===== src/rtl/sid_mixer_seq_if.sv =====
// Bus bundle for the SID output stage: voice/envelope inputs, filter returns,
// mixed samples and status. master drives the inputs, slave is the mixer.
interface sid_mixer_seq_if #(
    parameter int NUM_VOICES = 3,
    parameter int VOICE_W    = 12,
    parameter int ENV_W      = 8,
    parameter int OUT_W      = 16
);
    logic                           CLKen;
    logic [NUM_VOICES*VOICE_W-1:0]  VOICE_IN;
    logic [NUM_VOICES*ENV_W-1:0]    ENV_IN;
    logic [NUM_VOICES-1:0]          FILT_ROUTE;
    logic [2:0]                     MODE;
    logic [3:0]                     VOLUME;
    logic signed [OUT_W-1:0]        FILT_LP;
    logic signed [OUT_W-1:0]        FILT_BP;
    logic signed [OUT_W-1:0]        FILT_HP;
    logic signed [OUT_W-1:0]        PRE_FILTER;
    logic                           PRE_VALID;
    logic signed [OUT_W-1:0]        OUTPUT;
    logic                           OUT_VALID;
    logic                           BUSY;
    logic                           OVERRUN;

    modport master (
        output CLKen, VOICE_IN, ENV_IN, FILT_ROUTE, MODE, VOLUME, FILT_LP, FILT_BP, FILT_HP,
        input  PRE_FILTER, PRE_VALID, OUTPUT, OUT_VALID, BUSY, OVERRUN
    );
    modport slave (
        input  CLKen, VOICE_IN, ENV_IN, FILT_ROUTE, MODE, VOLUME, FILT_LP, FILT_BP, FILT_HP,
        output PRE_FILTER, PRE_VALID, OUTPUT, OUT_VALID, BUSY, OVERRUN
    );
endinterface


===== src/rtl/sid_mixer_seq.sv =====
// Time-multiplexed SID output stage: one shared multiplier walks the voices, then mix and volume.
// Optional SID_MIXER_VOL_RAMP_EN: volume slews one step per sample toward VOLUME.
module sid_mixer_seq #(
    parameter int NUM_VOICES = 3,
    parameter int VOICE_W    = 12,
    parameter int ENV_W      = 8,
    parameter int OUT_W      = 16
) (
    input  logic             CLK,
    input  logic             RST,
    sid_mixer_seq_if.slave   bus
);
    localparam int PROD_W = VOICE_W + ENV_W;
    localparam int SH     = PROD_W - OUT_W;
    localparam int ACC_W  = OUT_W + 4;
    localparam int SW     = OUT_W + 8;
    localparam int IDX_W  = (NUM_VOICES > 1) ? $clog2(NUM_VOICES) : 1;
    localparam logic signed [SW-1:0] S_MAX = SW'((1 <<< (OUT_W-1)) - 1);
    localparam logic signed [SW-1:0] S_MIN = -S_MAX - 1;

    typedef enum logic [2:0] {IDLE, MUL, DRAIN, MIX, VOL} state_t;
    state_t state, state_nx;

    logic [VOICE_W-1:0]       voice_s [NUM_VOICES];
    logic [ENV_W-1:0]         env_s   [NUM_VOICES];
    logic [NUM_VOICES-1:0]    route_s;
    logic [IDX_W-1:0]         idx;
    logic [VOICE_W-1:0]       v_cur;
    logic [ENV_W-1:0]         e_cur;
    logic signed [VOICE_W-1:0] sv;
    logic signed [PROD_W-1:0] prod_nx, prod_q;
    logic                     prod_vld, route_q;
    logic signed [OUT_W-1:0]  amp;
    logic signed [ACC_W-1:0]  contrib, acc_filt, acc_byp;
    logic signed [SW-1:0]     post_sum, vol_prod;
    logic signed [OUT_W-1:0]  pre_q, post_q, out_q;
    logic                     pre_vld, out_vld, overrun;
    logic [3:0]               vol;

    function automatic logic signed [OUT_W-1:0] sat(input logic signed [SW-1:0] x);
        if (x > S_MAX)      return S_MAX[OUT_W-1:0];
        else if (x < S_MIN) return S_MIN[OUT_W-1:0];
        else                return x[OUT_W-1:0];
    endfunction

    always_ff @(posedge CLK) begin
        if (RST) state <= IDLE;
        else     state <= state_nx;
    end

    always_comb begin
        state_nx = state;
        case (state)
            IDLE:    if (bus.CLKen) state_nx = MUL;
            MUL:     if (idx == IDX_W'(NUM_VOICES-1)) state_nx = DRAIN;
            DRAIN:   state_nx = MIX;
            MIX:     state_nx = VOL;
            VOL:     state_nx = IDLE;
            default: state_nx = IDLE;
        endcase
    end

    // Offset-binary voice becomes signed by flipping the MSB before the shared multiply.
    always_comb begin
        v_cur    = voice_s[idx];
        e_cur    = env_s[idx];
        sv       = $signed({~v_cur[VOICE_W-1], v_cur[VOICE_W-2:0]});
        prod_nx  = PROD_W'(sv) * PROD_W'($signed({1'b0, e_cur}));
        amp      = OUT_W'(prod_q >>> SH);
        contrib  = ACC_W'(amp >>> 3);
        post_sum = SW'(acc_byp);
        if (bus.MODE[0]) post_sum = post_sum + SW'(bus.FILT_LP);
        if (bus.MODE[1]) post_sum = post_sum + SW'(bus.FILT_BP);
        if (bus.MODE[2]) post_sum = post_sum + SW'(bus.FILT_HP);
        vol_prod = SW'(post_q) * SW'($signed({1'b0, vol}));
    end

    always_ff @(posedge CLK) begin
        if (!RST && state == IDLE && bus.CLKen) begin
            for (int k = 0; k < NUM_VOICES; k++) begin
                voice_s[k] <= bus.VOICE_IN[k*VOICE_W +: VOICE_W];
                env_s[k]   <= bus.ENV_IN[k*ENV_W +: ENV_W];
            end
            route_s <= bus.FILT_ROUTE;
        end
    end

    always_ff @(posedge CLK) begin
        if (RST) begin
            idx      <= '0;
            prod_q   <= '0;
            prod_vld <= 1'b0;
            route_q  <= 1'b0;
            acc_filt <= '0;
            acc_byp  <= '0;
            pre_q    <= '0;
            post_q   <= '0;
            out_q    <= '0;
            pre_vld  <= 1'b0;
            out_vld  <= 1'b0;
            overrun  <= 1'b0;
        end else begin
            pre_vld <= 1'b0;
            out_vld <= 1'b0;
            if (bus.CLKen && state != IDLE) overrun <= 1'b1;
            // Accumulate one stage behind the multiply so MUL and add overlap.
            if (prod_vld) begin
                if (route_q) acc_filt <= acc_filt + contrib;
                else         acc_byp  <= acc_byp + contrib;
            end
            case (state)
                IDLE: if (bus.CLKen) begin
                    acc_filt <= '0;
                    acc_byp  <= '0;
                    idx      <= '0;
                    prod_vld <= 1'b0;
                end
                MUL: begin
                    prod_q   <= prod_nx;
                    route_q  <= route_s[idx];
                    prod_vld <= 1'b1;
                    idx      <= idx + 1'b1;
                end
                DRAIN: prod_vld <= 1'b0;
                MIX: begin
                    pre_q   <= sat(SW'(acc_filt));
                    pre_vld <= 1'b1;
                    post_q  <= sat(post_sum);
                end
                VOL: begin
                    out_q   <= sat(vol_prod >>> 4);
                    out_vld <= 1'b1;
                end
                default: ;
            endcase
        end
    end

`ifdef SID_MIXER_VOL_RAMP_EN
    logic [3:0] vol_cur;
    always_ff @(posedge CLK) begin
        if (RST) vol_cur <= '0;
        else if (state == VOL) begin
            if (vol_cur < bus.VOLUME)      vol_cur <= vol_cur + 1'b1;
            else if (vol_cur > bus.VOLUME) vol_cur <= vol_cur - 1'b1;
        end
    end
    assign vol = vol_cur;
`else
    assign vol = bus.VOLUME;
`endif

    assign bus.PRE_FILTER = pre_q;
    assign bus.PRE_VALID  = pre_vld;
    assign bus.OUTPUT     = out_q;
    assign bus.OUT_VALID  = out_vld;
    assign bus.BUSY       = (state != IDLE);
    assign bus.OVERRUN    = overrun;
endmodule


===== src/flat_wrapper.sv =====
// flat-port wrapper written by rule: the top's interface ports become plain ports
module sid_mixer_seq_flat 
#(
    parameter int NUM_VOICES = 3,
    parameter int VOICE_W    = 12,
    parameter int ENV_W      = 8,
    parameter int OUT_W      = 16
)
  (CLK, RST, bus_CLKen, bus_VOICE_IN, bus_ENV_IN, bus_FILT_ROUTE, bus_MODE, bus_VOLUME, bus_FILT_LP, bus_FILT_BP, bus_FILT_HP, bus_PRE_FILTER, bus_PRE_VALID, bus_OUTPUT, bus_OUT_VALID, bus_BUSY, bus_OVERRUN);
  sid_mixer_seq_if #(.NUM_VOICES(NUM_VOICES), .VOICE_W(VOICE_W), .ENV_W(ENV_W), .OUT_W(OUT_W)) bus_i ();
  input  logic CLK;
  input  logic RST;
  input wire logic [$bits(bus_i.CLKen)-1:0] bus_CLKen;
  input wire logic [$bits(bus_i.VOICE_IN)-1:0] bus_VOICE_IN;
  input wire logic [$bits(bus_i.ENV_IN)-1:0] bus_ENV_IN;
  input wire logic [$bits(bus_i.FILT_ROUTE)-1:0] bus_FILT_ROUTE;
  input wire logic [$bits(bus_i.MODE)-1:0] bus_MODE;
  input wire logic [$bits(bus_i.VOLUME)-1:0] bus_VOLUME;
  input wire logic [$bits(bus_i.FILT_LP)-1:0] bus_FILT_LP;
  input wire logic [$bits(bus_i.FILT_BP)-1:0] bus_FILT_BP;
  input wire logic [$bits(bus_i.FILT_HP)-1:0] bus_FILT_HP;
  output wire logic [$bits(bus_i.PRE_FILTER)-1:0] bus_PRE_FILTER;
  output wire logic [$bits(bus_i.PRE_VALID)-1:0] bus_PRE_VALID;
  output wire logic [$bits(bus_i.OUTPUT)-1:0] bus_OUTPUT;
  output wire logic [$bits(bus_i.OUT_VALID)-1:0] bus_OUT_VALID;
  output wire logic [$bits(bus_i.BUSY)-1:0] bus_BUSY;
  output wire logic [$bits(bus_i.OVERRUN)-1:0] bus_OVERRUN;
  assign bus_i.CLKen = bus_CLKen;
  assign bus_i.VOICE_IN = bus_VOICE_IN;
  assign bus_i.ENV_IN = bus_ENV_IN;
  assign bus_i.FILT_ROUTE = bus_FILT_ROUTE;
  assign bus_i.MODE = bus_MODE;
  assign bus_i.VOLUME = bus_VOLUME;
  assign bus_i.FILT_LP = bus_FILT_LP;
  assign bus_i.FILT_BP = bus_FILT_BP;
  assign bus_i.FILT_HP = bus_FILT_HP;
  assign bus_PRE_FILTER = bus_i.PRE_FILTER;
  assign bus_PRE_VALID = bus_i.PRE_VALID;
  assign bus_OUTPUT = bus_i.OUTPUT;
  assign bus_OUT_VALID = bus_i.OUT_VALID;
  assign bus_BUSY = bus_i.BUSY;
  assign bus_OVERRUN = bus_i.OVERRUN;
  sid_mixer_seq #(.NUM_VOICES(NUM_VOICES), .VOICE_W(VOICE_W), .ENV_W(ENV_W), .OUT_W(OUT_W)) u_core (.CLK(CLK), .RST(RST), .bus(bus_i));
endmodule

===== config.mk =====
export PLATFORM = ihp-sg13g2
export DESIGN_NAME = sid_mixer_seq_flat
export DESIGN_NICKNAME = d
export VERILOG_FILES = /design/src/rtl/sid_mixer_seq_if.sv /design/src/rtl/sid_mixer_seq.sv /design/src/flat_wrapper.sv
export SDC_FILE = /design/constraint.sdc
export NUM_CORES = 1
export LEC_CHECK = 0
export ABC_AREA = 1
export BUFFER_PORTS_ARGS = -buffer_cell sg13g2_buf_2
export CAP_MARGIN = 40
export CORE_UTILIZATION = 48
export CTS_CLUSTER_DIAMETER = 80
export DETAILED_ROUTE_END_ITERATION = 6
export PLACE_DENSITY_LB_ADDON = 0.15
export SLEW_MARGIN = 10
export SYNTH_ARGS = -nofsm -noshare
export SYNTH_HDL_FRONTEND = slang
export SYNTH_SLANG_ARGS = --single-unit

===== constraint.sdc =====
create_clock -name CLK -period 4.4 [get_ports CLK]
set_input_delay 0.44 -clock CLK [delete_from_list [all_inputs] [get_ports CLK]]
set_output_delay 0.44 -clock CLK [all_outputs]
set_load 0.005 [all_outputs]

==> metrics.cfg, run 1 <==
[timing]
slew_headroom_pct = 69.55
layout_setup_ws_ns = 0.4683
fin_setup_tns_ns = 0
fin_crit_sh_pct = 89.36
finalSetupViolations = 0
drv_fanout = 1
fmax_mhz = 254.3
slew_violations = 0
hold_viol_final = 0
worstMarginPinSlew_ns = 0.7634
fin_worst_skew_ns = 0.01252
rsz0062_at_grt = no
layout_min_cycle_time_ns = 3.932

[synthesis]
synthTopCellsByArea = dfrbpq_1 (27%), nand2_1 (13%), xnor2_1 (8.9%)
ys_seq_elements = 176
synth_flop_cell = dfrbpq_1
netlist_area_um2 = 31740
netlist_instances = 2758
yosysUniqueCellTypes = 34
synth_top_area_share_pct = 27.17
syn_area_per_cell_um2 = 11.51
yosysWarnings = 3
ys_seq_area_share_pct = 27.17
synth_top_cell_by_area = dfrbpq_1

[setup_path]
r2r_end = u_core.post_q[12]
start_kind = flip-flop
path_buf_inv = 3
worstPathRequired_ns = 4.66
endpoint_kind = flip-flop
cp_top_family = simple AND/OR/NAND/NOR gates
path_common_cell = nand3_1
timing.rr.start = u_core.acc_byp[0]
rr_worst_depth = 39
cp_slowest_cell = dfrbpq_1
path_class = flip-flop to flip-flop
crit_start = u_core.acc_byp[0]
r2r_slack_ns = 0.47
arrival_ns = 4.19
slowest_delay_ns = 0.24
worstPathMaxFanout = 6

[cells_and_area]
layout_commonest_cell = nand2_1
syn2layout_area_growth_pct = 11.70
layout_common_cells = nand2_1 (563), nor2_1 (317), inv_1 (289), a21oi_1 (220), xnor2_1 (194)
final_layout_size_suffix_gt1_share_pct = 9.643
finalNetCount = 3218
final_util_pct = 54.50
fin_cells = 3112

[routing]
drt_iter0_drc = 1014
wl_metal4_um = 2725
vias = 17162
detail-route-antenna-nets = 0
dr_wl_metal3_um = 26790
drt-total-wl_um = 65370
detail_route.wl_per_cell_um = 21.01
via_per_inst = 5.515
drtPass1Iterations = 4
drt-metal2-wl_um = 35850
drc = 0

[global_routing]
busiest_layer = Metal2
use_metal3_pct = 15.06
grtUsageTotal_pct = 9.942
grt_start_max_net_pins = 17
grt_use_metal4_pct = 0.1202
antenna_found_initial = 1
use_metal2_pct = 25.63
grt_pass1_vias = 16540
grt_overflow_total = 0
grt_pass1_wl_um = 102900

[floorplan]
boundaryPins = 157
die-area_um2 = 85340
die_w_um = 292.1
die_h_um = 292.1
taps = 0
coreArea_um2 = 65040
start_util_pct = 48.80
row_count = 67

[placement]
post-place-ws_ns = 0.1034
dpl.cell_count = 3043
hpwl_um = 54900
io_buffers = 156
gp_congestion = 0.5348

[worst_hold_path]
min_path_type = input port to flip-flop
hold_path_depth = 3
worstHoldStart = bus_VOICE_IN[18]
min_to = u_core.voice_s[1][6]

[clock_tree]
clk_pin_slew_worst_paths_ns = 0.03
clkLatencyLatePin_ns = 0.39
clkSinkCount = 176
cts_tree = done
cts_setup_buffers = 0
ctsHtreeMaxLevel = 5
ctsResizeCount = 0
cts-root-buf = buf_8
cts-buffers-inserted = 49
clockBufferDepth = 3
hold_buffers = 0

[outcome]
violations = fanout limit
outcome = complete, but fails checks

[job]
cap_viol_max_count = 0

kinds of logic (layout without fill, tap and decap cells):
group / Yosys count / after routing / share of synthesized area, %
buf+inv: 459 / 637 / 9.823
flops: 176 / 176 / 27.17
simple gates: 1344 / 1344 / 34.08
compound gates: 446 / 446 / 13.56
xor+xnor: 318 / 318 / 14.55
mux: 14 / 14 / 0.8005
other cells: 1 / 177 / 0.02287
registers in the layout, summed over array words and instances (netlist names), 13 cells and up, named ones only:
signal and cells:
u_core.acc_byp 20, u_core.post_q 16, u_core.prod_q 13, u_core.env_s 24
u_core.voice_s 36, u_core.bus.OUTPUT 16, u_core.acc_filt 20, u_core.bus.PRE_FILTER 16
through the flow:
stage | area [um2] | hold slack [ns]
3_3_place_gp | 33830 | 0.2742
3_5_place_dp | 33830 | 0.2768
6_report | 35450 | 0.2299
4_1_cts | 35420 | 0.1610
2_1_floorplan | 33010 | 0.2668
5_1_grt | 35440 | 0.1714
final cells by class:
type / instances / area, um2
Antenna cell: 1 / 5.443
Timing Repair Buffer: 293 / 2433
Multi-Input combinational cell: 2122 / 19990
Clock inverter: 16 / 87.09
Clock buffer: 49 / 1504
Tie cell: 176 / 1277
Sequential cell: 176 / 8622
Fill cell: 3912 / 29590
Inverter: 279 / 1530
worst max path at each step:
stage	slack, ns	endpoint	cells after the start
3_3_place_gp	0.27	u_core.post_q[1]	37
6_report	0.47	u_core.post_q[12]	39
4_1_cts	0.35	u_core.post_q[2]	36
3_5_place_dp	0.10	u_core.post_q[1]	37
5_1_grt	0.01	u_core.post_q[12]	39
2_1_floorplan	0.91	u_core.post_q[10]	40
worst min-delay path, cell delays in order:
cell     delay (ns)
buf_2          0.05
nor2_1         0.03
a21oi_1        0.03
synth_stat cells (all sizes together), types with 14 or more instances:
library cell and count:
nor2 331, o21ai 141, a22oi 42, a21o 28, nand2b 90, nand3 155, buf 180, xnor2 194
nor3 36, inv 279, nand2 616, nor2b 49, dfrbpq 176, a21oi 229, xor2 124, or2 22
mux2 14, and2 25
layer usage:
| metal | up-vias | part of all wire, % |
|---|---|---|
| Metal4 | 4 | 4.2 |
| Metal1 | 9295 | - |
| Metal2 | 7465 | 55 |
| Metal5 | - | 0.0076 |
| Metal3 | 398 | 41 |
Power of run 1 is not shown: default switching activity piles up to over one toggle a cycle in this logic, so the estimate is an artifact.
==> inputs of run 2 (changes only) <==
- CORE_MARGIN: unset -> 20
==> metrics.cfg, run 2 (synthesized netlist as in run 1, its figures left out) <==
[cells_and_area]
finalNetCount = 3244  ; was 3,218
antenna_cells = 0  ; was 1
syn2layout_area_growth_pct = 12.43  ; was 11.70%
layout_commonest_cell = nand2_1  ; unchanged
largestRegisters = u_core.voice_s x36, u_core.env_s x24  ; unchanged
final_layout_size_suffix_gt1_share_pct = 10.11  ; was 9.643%
layout_common_cells = nand2_1 (563), nor2_1 (315), inv_1 (288), a21oi_1 (220), xnor2_1 (194)  ; was nand2_1 (563), nor2_1 (317), inv_1 (289), a21oi_1 (220), xnor2_1 (194)
top_register = u_core.voice_s  ; unchanged
fill_cells = 3883  ; was 3,912
largest_register_ffs = 36  ; unchanged
finalInstanceArea_um2 = 35680  ; was 35,450 um2

[setup_path]
r2r_end = u_core.prod_q[18]  ; was u_core.post_q[12]
path_common_cell = nand2_1  ; was nand3_1
rr_worst_depth = 32  ; was 39
cp_slowest_cell = a221oi_1  ; was dfrbpq_1
worst-path-stages = 32  ; was 39
path_buf_inv = 4  ; was 3
path_class = flip-flop to flip-flop  ; unchanged
worstPathRequired_ns = 4.59  ; was 4.66 ns
arrival_ns = 4.13  ; was 4.19 ns
crit_path_end = u_core.prod_q[18]  ; was u_core.post_q[12]
endpoint_kind = flip-flop  ; unchanged
worstPathMaxFanout = 8  ; was 6
cp_top_family = simple AND/OR/NAND/NOR gates  ; unchanged
slowest_delay_ns = 0.25  ; was 0.24 ns
start_kind = flip-flop  ; unchanged
r2r_slack_ns = 0.46  ; was 0.47 ns

[floorplan]
die_w_um = 297.1  ; was 292.1 um
boundaryPins = 157  ; unchanged
die_h_um = 297.1  ; was 292.1 um
coreArea_um2 = 65040  ; unchanged
row_count = 67  ; unchanged
taps = 0  ; unchanged
die-area_um2 = 88290  ; was 85,340 um2
start_util_pct = 48.80  ; unchanged

[global_routing]
grt_pass1_wl_um = 105000  ; was 102,900 um
antenna_found_initial = 0  ; was 1
grt_overflow_total = 0  ; unchanged
grt_pass1_vias = 16840  ; was 16,540
grt_start_max_net_pins = 17  ; unchanged
grtUsageTotal_pct = 9.792  ; was 9.942%

[routing]
detail_route.wl_per_cell_um = 21.34  ; was 21.01 um
vias = 17460  ; was 17,162
drt_iter0_drc = 952  ; was 1,014
via_per_inst = 5.566  ; was 5.515
dr_wl_metal3_um = 27050  ; was 26,790 um
drt-total-wl_um = 66960  ; was 65,370 um
detail-route-antenna-nets = 0  ; unchanged
wl_metal4_um = 3389  ; was 2725 um
drt-metal2-wl_um = 36480  ; was 35,850 um
drtPass1Iterations = 5  ; was 4
drc = 0  ; unchanged

[clock_tree]
ctsHtreeMaxLevel = 5  ; unchanged
cts-root-buf = buf_8  ; unchanged
clkSinkCount = 176  ; unchanged
cts_tree = done  ; unchanged
clk_pin_slew_worst_paths_ns = 0.03  ; about the same
hold_buffers = 0  ; unchanged
clockBufferDepth = 3  ; unchanged
cts-buffers-inserted = 49  ; unchanged
clkLatencyLatePin_ns = 0.39  ; about the same

[timing]
worstMarginPinSlew_ns = 0.5129  ; was 0.7634 ns
layout_min_cycle_time_ns = 3.941  ; was 3.932 ns
timing.hold.ws_ns = 0.2261  ; was 0.2299 ns
drv_fanout = 1  ; unchanged
finalSetupViolations = 0  ; unchanged
slew_violations = 0  ; unchanged
fin_crit_sh_pct = 89.56  ; was 89.36%
slew_headroom_pct = 79.55  ; was 69.55%
fin_worst_skew_ns = 0.01327  ; was 0.01252 ns
fmax_mhz = 253.8  ; was 254.3 MHz
hold_viol_final = 0  ; unchanged

[placement]
hpwl_um = 56080  ; was 54,900 um
io_buffers = 156  ; unchanged
gp_congestion = 0.5280  ; was 0.5348
placedInstanceArea_um2 = 33840  ; was 33,830 um2

[outcome]
outcome = complete, but fails checks  ; unchanged
violations = fanout limit  ; unchanged

[worst_hold_path]
min_path_type = input port to flip-flop  ; unchanged

[job]
cap_viol_max_count = 0  ; unchanged

## run 2: cell count changes in the layout (fill, tap and decap cells not counted), sizes merged
cell | before | now
buf | 342 | 368
antennanp | 1 | 0
## run 2: per-layer routing
metal | share of wire (%) | GRT usage [%] | up-vias
Metal5 | 0.055 | 0 | -
Metal2 | 54 | 25.37 | 7610
Metal1 | - | - | 9366
Metal4 | 5.1 | 0.3816 | 4
Metal3 | 40 | 14.59 | 480
## run 2: how the worst min path moves through the flow
stage,startpoint,endpoint,slack (ns),depth (start not counted)
after floorplan,u_core.env_s[2][2],u_core.env_s[2][2],0.27,2
after global placement,u_core.bus.OVERRUN,u_core.bus.OVERRUN,0.28,2
after detailed placement,u_core.env_s[1][1],u_core.env_s[1][1],0.28,2
after CTS,bus_VOICE_IN[17],u_core.voice_s[1][5],0.19,3
after global routing,bus_VOICE_IN[21],u_core.voice_s[1][9],0.16,3
final,bus_VOICE_IN[5],u_core.voice_s[0][5],0.23,3
## run 2: layout make-up
type	instances	area [um2]	area share (%)
inverters	279	1531	4.292
repair buffers	319	2658	7.449
flip-flops and latches	176	8624	24.17
clock inverters	16	87.09	0.2441
clock buffers	49	1504	4.215
tie cells	176	1277	3.580
multi-input cells	2122	20000	56.05
## run 2: what timing repair did
action	4_1_cts	5_1_grt
resized for setup	0	11
setup buffers	0	25
setup endpoints to repair	0	18
## run 2: metrics by stage
step | worst slack, ns | instances | util, % | setup TNS (ns)
5_1_grt | -0.02152 | 3137 | 54.86 | -0.02152
2_1_floorplan | 0.9148 | 2933 | - | 0
3_5_place_dp | 0.05167 | 3047 | 52.03 | 0
4_1_cts | 0.1898 | 3112 | 54.48 | 0
3_3_place_gp | 0.2457 | 3047 | 52.03 | 0
6_report | 0.4592 | 3137 | 54.86 | 0
## run 2: worst register-to-register path: cells and delay by family, from the launching register on
family          cells  stage delay, ns
simple gates       17            1.36
xor+xnor            6            0.82
compound gates      5            0.66
buf+inv             4            0.65
flops               1            0.23
Power of run 2 is left out for the same reason.
